<file path="config.mk">
export PLATFORM = ihp-sg13g2
export DESIGN_NAME = reg_file
export DESIGN_NICKNAME = d
export VERILOG_FILES = /design/src/rtl/reg_file.sv
export SDC_FILE = /design/constraint.sdc
export NUM_CORES = 2
export LEC_CHECK = 0
export BUFFER_PORTS_ARGS = -buffer_cell sg13g2_buf_4
export CAP_MARGIN = 15
export CORE_ASPECT_RATIO = 1.75
export CORE_UTILIZATION = 53
export DETAILED_ROUTE_END_ITERATION = 10
export GPL_ROUTABILITY_DRIVEN = 0
export PLACE_DENSITY = 0.72
export SYNTH_ARGS = -nofsm -noshare
export SYNTH_HDL_FRONTEND = slang
export SYNTH_SLANG_ARGS = --single-unit
</file>
<file path="constraint.sdc">
create_clock -name clk -period 2.2 [get_ports clk]
set_input_delay 0.33 -clock clk [delete_from_list [all_inputs] [get_ports clk]]
set_output_delay 0.33 -clock clk [all_outputs]
set_load 0.05 [all_outputs]
</file>
<file path="src/rtl/reg_file.sv">
// Integer register file x1..x31 with two bypassed read ports and a debug port.
// After reset, an optional sweep zeroes x1..x31 one register per cycle while busy is high.
module reg_file #(
    parameter int XLEN           = 32,
    parameter bit CLEAR_ON_RESET = 1'b1
) (
    input  logic            clk,
    input  logic            rst,
    input  logic [4:0]      rs1_addr,
    input  logic [4:0]      rs2_addr,
    output logic [XLEN-1:0] reg1,
    output logic [XLEN-1:0] reg2,
    input  logic            we,
    input  logic [4:0]      rd_addr,
    input  logic [XLEN-1:0] rd_data,
    input  logic [4:0]      dbg_addr,
    output logic [XLEN-1:0] dbg_data,
    output logic            busy
);

    typedef enum logic {IDLE = 1'b0, CLEAR = 1'b1} state_t;

    state_t          state;
    logic [4:0]      clr_idx;
    logic            clearing;
    logic [XLEN-1:0] x [31:1];
    logic            wr_ok;

    // FSM state and clear index; rst restarts the sweep from x1 at any time.
    always_ff @(posedge clk) begin
        if (rst) begin
            state    <= CLEAR_ON_RESET ? CLEAR : IDLE;
            clr_idx  <= 5'd1;
            clearing <= CLEAR_ON_RESET;
        end else begin
            case (state)
                CLEAR: begin
                    if (clr_idx == 5'd31) begin
                        state    <= IDLE;
                        clearing <= 1'b0;
                    end else begin
                        clr_idx <= clr_idx + 5'd1;
                    end
                end
                default: begin
                    state    <= IDLE;
                    clearing <= 1'b0;
                end
            endcase
        end
    end

    assign busy  = clearing | rst;
    assign wr_ok = we && !busy && (rd_addr != 5'd0);

    // Storage has no reset; the sweep (or the writeback port) is the only writer.
    always_ff @(posedge clk) begin
        if (!rst) begin
            if (state == CLEAR)
                x[clr_idx] <= '0;
            else if (wr_ok)
                x[rd_addr] <= rd_data;
        end
    end

    always_comb begin
        reg1     = '0;
        reg2     = '0;
        dbg_data = '0;
        if (!busy) begin
            if (rs1_addr != 5'd0)
                reg1 = (wr_ok && rd_addr == rs1_addr) ? rd_data : x[rs1_addr];
            if (rs2_addr != 5'd0)
                reg2 = (wr_ok && rd_addr == rs2_addr) ? rd_data : x[rs2_addr];
            if (dbg_addr != 5'd0)
                dbg_data = x[dbg_addr];
        end
    end

endmodule

</file>
; After elaboration in Yosys (flattened, before gate mapping)
; Memories as Yosys holds them, arrays and structs flattened.
; Index checks and enable logic that the tools add are counted.
[classes]
n_addsub = 1
n_eq_ne = 4
n_mux = 22
n_bitwise = 2
reduce_logical = 11
[ops]
columns = operator, n
row1 = 32-bit 2-to-1 mux, 9
row2 = 32-bit OR reduction, 1
row3 = 5-bit nonzero test, 4
row4 = 1-bit 2-to-1 mux, 12
row5 = 5-bit == test, 2
row6 = 5-bit by 1-bit adder with 5-bit output (second input constant), 1
row7 = 5-bit == test (second input constant), 1
row8 = 5-bit 2-to-1 mux, 1
row9 = 1-bit logical AND, 4
row10 = 2-bit by 1-bit inequality test with 1-bit output (second input constant), 1
row11 = 2-bit AND reduction, 1
row12 = 1-bit logical NOT, 1
row13 = 1-bit NOT, 1
row14 = 1-bit bitwise OR, 1
[word_totals]
regBits = 7
ramBits = 992
input_bits = 55
out_inout_bits = 97
wordCells = 44
mem_count = 1
[mem_list]
columns = memory, words, word_bits, rd, rd_ports_with_merged_regs, wr, line_no
row1 = x, 31, 32, 3, 0, 1, 26  ; logic [XLEN-1:0] x [31:1];

; Depth between registers and ports, before layout
[depth]
word_depth = 10
ltp_mapped = 13
ltp_nobuf = 7

; Worst setup path before layout
; Ideal clock, no wire load.
[synth_path]
kind = input to output
from = input port rs2_addr[0]
to = output port reg2[2]
arrival_ps = 1689
slack_ps = 181
stages = 7
n_path_buf = 4
path_cell_list = buf_4 buf_4 buf_2 buf_2 mux4_1 a221oi_1 o21ai_1
[synth_via]
elab_chain_len = 5
[synth_rtl]
columns = element, line_no
row1 = start: declaration, 10  ; input logic [4:0] rs2_addr,
row2 = "parallel branches: the longest is 3 deep, another holds memory 31 x 32 bit", n/a
row3 = 32-bit 2-to-1 mux (*), 73  ; if (rs2_addr != 5'd0)
row4 = 32-bit 2-to-1 mux (*), 70  ; if (!busy) begin
row5 = end: declaration, 12  ; output logic [XLEN-1:0] reg2,
; Every way passes the cells marked *.

; Final worst setup path
[layout_path]
from = register clearing
to = memory x[11][4]
[layout_via]
elab_chain_len = 10
[layout_rtl]
columns = element, line_no
row1 = start: declaration, 25  ; logic clearing;
row2 = start signal: assignment, 34  ; clearing <= CLEAR_ON_RESET;
row3 = start signal: assignment, 40  ; clearing <= 1'b0;
row4 = start signal: assignment, 47  ; clearing <= 1'b0;
row5 = 1-bit bitwise OR (*), 53  ; assign busy = clearing | rst;
row6 = 1-bit logical NOT (*), n/a
row7 = 1-bit logical AND (*) (2 in series), 54  ; assign wr_ok = we && !busy && (rd_addr != 5'd0);
row8 = 1-bit 2-to-1 mux (*), 61  ; else if (wr_ok)
row9 = 1-bit 2-to-1 mux (*), 59  ; if (state == CLEAR)
row10 = 1-bit 2-to-1 mux (*), 58  ; if (!rst) begin
row11 = 1-bit 2-to-1 mux (not written as such) (*), 62  ; x[rd_addr] <= rd_data;
row12 = 32-bit OR reduction (no line), n/a
row13 = 32-bit 2-to-1 mux (no line) (tied with other cells), n/a
row14 = end: declaration, 26
; Every way passes the cells marked *; elsewhere a longest branch is shown, timed or not.

==> flow_summary.rst <==
.. list-table::
   :header-rows: 1

   * - Metric
     - Value
   * - Run status
     - finished, violations left
   * - Largest net degree at the start of global routing
     - 17
   * - RSZ-0062 raised after global routing
     - yes
   * - Fraction of layout instances using a drive strength above 1
     - 16.4%
   * - Synthesis-to-layout area growth
     - 22.3%
   * - Post-layout util
     - 65.3%
   * - Insertion delay of the later-clocked pin in the worst-skew pair
     - 440 ps
   * - Final nets
     - 6744
   * - Die Wd
     - 387 um
   * - Logic depth of the worst register-to-register path
     - 11
   * - Yosys cell types
     - 38
   * - Drt total wl
     - 335 mm
   * - Final Hold Violating Endpoints
     - 0
   * - CTS tree
     - done
   * - Detailed-placement wirelength estimate
     - 254 mm
   * - Register-to-register path setup slack
     - 20 ps
   * - Peak supply drop
     - 0.00669 V
   * - Area of the multi-input gates
     - 0.0591 mm2
   * - Clock Tree Buf Depth
     - 4
   * - DR vias/cell
     - 7.66
   * - Total via count after detailed routing
     - 51.3k
   * - Number of top-level pins
     - 152
   * - First-pass GRT wire length
     - 457 mm
   * - Aggregate global routing overflow
     - 0
   * - CP startpoint kind
     - register
   * - Top area cells in the synthesized netlist
     - sg13g2_dfrbpq_1 43%, sg13g2_mux4_1 21%, sg13g2_mux2_1 19%
   * - Pwr dens
     - 329 mW/mm2
   * - Reg-to-Reg End
     - x[11][4]
   * - Main synth FF type
     - sg13g2_dfrbpq_1
   * - Type of element capturing the critical path
     - register
   * - Top cell type by total area after synthesis
     - sg13g2_dfrbpq_1
   * - Reg-to-Reg Start
     - clearing
   * - Shortest clock period the worst path allows after layout
     - 2180 ps
   * - Fill count
     - 9505
   * - Hold path cells
     - 2
   * - Die Span Y
     - 650 um
   * - Number of clock sinks seen by CTS
     - 999
   * - End point of the worst hold path
     - state
   * - Path category of the worst min-delay check
     - in -> reg
   * - Maximum frequency from static timing analysis
     - 459 MHz
   * - Worst path required time
     - 2510 ps
   * - Antenna violations before repair
     - 2
   * - Final clock skew
     - 14.4 ps
   * - Root Driver
     - sg13g2_buf_16
   * - Total routing resource utilization after global routing
     - 16.7%
   * - Cell area after technology mapping
     - 0.115 mm2
   * - Seq cells post-synth
     - 999
   * - Worst Setup Path Type
     - reg -> reg
   * - Sequential fraction of the synthesis area
     - 42.7%
   * - Register area
     - 0.0490 mm2
   * - Arrival time worst endpoint
     - 2490 ps
   * - Metal2 routed wirelength after detailed routing
     - 164 mm
   * - Final number of max-transition violations
     - 0
   * - Max-cap check violation count
     - 0
   * - CP Max Fanout
     - 7
   * - Pleak
     - 5800 nW
   * - Routed wl Metal4
     - 37.1 mm
   * - Worst-path clk slew
     - 20 ps
   * - Maximum level of the CTS H-tree
     - 5
   * - Placement Rows
     - 162
   * - Vias in the first global route
     - 48.1k
   * - Placeable Area
     - 0.215 mm2
   * - Final cycle utilization of the critical path
     - 99.1%
   * - Count of nets left with antenna violations after detail routing
     - 0
   * - Number of CTS-inserted buffers
     - 174
   * - Min-Delay Startpoint
     - rst
   * - Number of DRC markers in iteration 0
     - 5452
   * - Port bufs
     - 151
   * - Final TNS setup
     - 0 ps
   * - Antenna cells
     - 0
   * - Die area
     - 0.251 mm2
   * - Cell count after synthesis
     - 4856
   * - Area share of the leading cell type in the synthesized netlist
     - 42.7%
   * - Post-Synthesis Mean Instance Area
     - 23.6 um2
   * - Final number of setup-violating endpoints
     - 0
   * - Number of max-fanout violations in the final report
     - 1
   * - Number of detailed-routing iterations run before antenna repair
     - 5
   * - Number of synthesis warnings
     - 1
   * - Failing checks
     - fanout limit
   * - Actual transition at the worst max-transition pin
     - 478 ps
   * - Initial Utilization
     - 53.3%
   * - Tapcells
     - 0
   * - Routed wire length on Metal3
     - 133 mm
   * - Number of design rule violations left after detail routing
     - 0
   * - Average detailed-routed wire length per instance
     - 50.0 um
   * - Remaining max-slew budget at the tightest pin
     - 80.9%
==> cell usage in the layout (no fill, tap or decap), drive strengths merged <==
cell type and n:
and3 4, nor3 7, tiehi 999, xnor2 8
and4 5, a22oi 124, mux2 1188, nor2 98
nand2 265, nand4 16, a21oi 142, nand3 131
mux4 630, nand3b 3, a221oi 126, buf 1460
dfrbpq 999, nor2b 93, nor4 7, and2 48
nand2b 97, o21ai 159, dlygate4sd3 1, or3 1
or2 36, inv 8, xor2 3, a21o 33
==> per-layer routing <==
layer | GRT usage (%) | part of all wire [%] | up-vias
Metal1 | - | - | 22700
Metal2 | 41.8 | 49 | 25000
Metal3 | 23.8 | 40 | 3445
Metal4 | 2.86 | 11 | 76
Metal5 | 0.0123 | 0.19 | -
==> state kept, by name, summed over array words and instances (netlist names) <==
name	count
x	992
state	1
clearing	1
clr_idx	5
==> power breakdown <==
group	internal [mW]	switching, mW	total, mW
clock network	11.7	6.11	17.8
logic	1.99	1.62	3.61
registers	24.7	0.0285	24.7
==> cell families after synthesis <==
kind of cell | after synthesis | share of synthesized area, %
buf+inv | 632 | 5.91
mux | 1818 | 39.8
xor+xnor | 11 | 0.139
other cells | 1 | 0.00633
compound gates | 584 | 5.53
flops | 999 | 42.7
simple gates | 811 | 5.95
==> metrics by stage <==
stage	total power [mW]	hold WS (ps)	instances	area (um2)	setup WS (ps)
after floorplan	27.3	316	5854	122000	181
after global placement	28.3	328	6460	130000	-169
after detailed placement	28.3	334	6462	130000	-224
after CTS	45.8	15.9	6649	138000	-6.16
after global routing	46.8	40.3	6691	140000	-129
final	46.1	150	6691	140000	19.2
==> cells in the mapped netlist (64+ instances only) <==
cell	instances
sg13g2_a21oi_1	139
sg13g2_a221oi_1	126
sg13g2_a22oi_1	124
sg13g2_buf_1	208
sg13g2_buf_2	275
sg13g2_buf_4	75
sg13g2_buf_8	64
sg13g2_dfrbpq_1	999
sg13g2_mux2_1	1188
sg13g2_mux4_1	630
sg13g2_nand2_1	264
sg13g2_nand2b_1	96
sg13g2_nand3_1	131
sg13g2_nor2_1	97
sg13g2_nor2b_1	92
sg13g2_o21ai_1	159
==> area by class of cell <==
cell class,count,share of cell area (%)
Clock buffer,177,5.73
Clock inverter,1,0.00388
Inverter,7,0.0311
Multi-Input combinational cell,3224,42.2
Sequential cell,999,34.9
Tie cell,999,5.17
Timing Repair Buffer,1284,11.9
==> worst max-delay path by stage <==
| stage | from | endpoint | slack [ps] | cells past startpoint |
|---|---|---|---|---|
| after floorplan | rs2_addr[0] | reg2[2] | 180 | 7 |
| after global placement | rs1_addr[2] | reg1[17] | -170 | 10 |
| after detailed placement | rs1_addr[1] | reg1[5] | -220 | 13 |
| after CTS | clearing | dbg_data[13] | -6 | 7 |
| after global routing | clearing | reg2[25] | -130 | 10 |
| final | clearing | x[11][4] | 20 | 11 |
==> worst max-delay path, cell delays in order, from the launching register on <==
cell and delay (ps):
sg13g2_dfrbpq_2 190, sg13g2_nor2_2 100, sg13g2_buf_1 90, sg13g2_buf_1 80, sg13g2_buf_1 100, sg13g2_and2_1 140
sg13g2_buf_2 150, sg13g2_nand3b_1 190, sg13g2_nand2_1 160, sg13g2_nand3_1 300, sg13g2_buf_1 360, sg13g2_mux2_1 210
==> repair_timing <==
item | 4_1_cts | 5_1_grt
cloned | 0 | 0
pin swaps | 13 | 68
resized for setup | 73 | 216
setup endpoints to repair | 77 | 202
hold buffers | 0 | 1
setup buffers | 9 | 50
endpoints found under the hold margin | 0 | 1
Power figures use the tool's default switching activity.
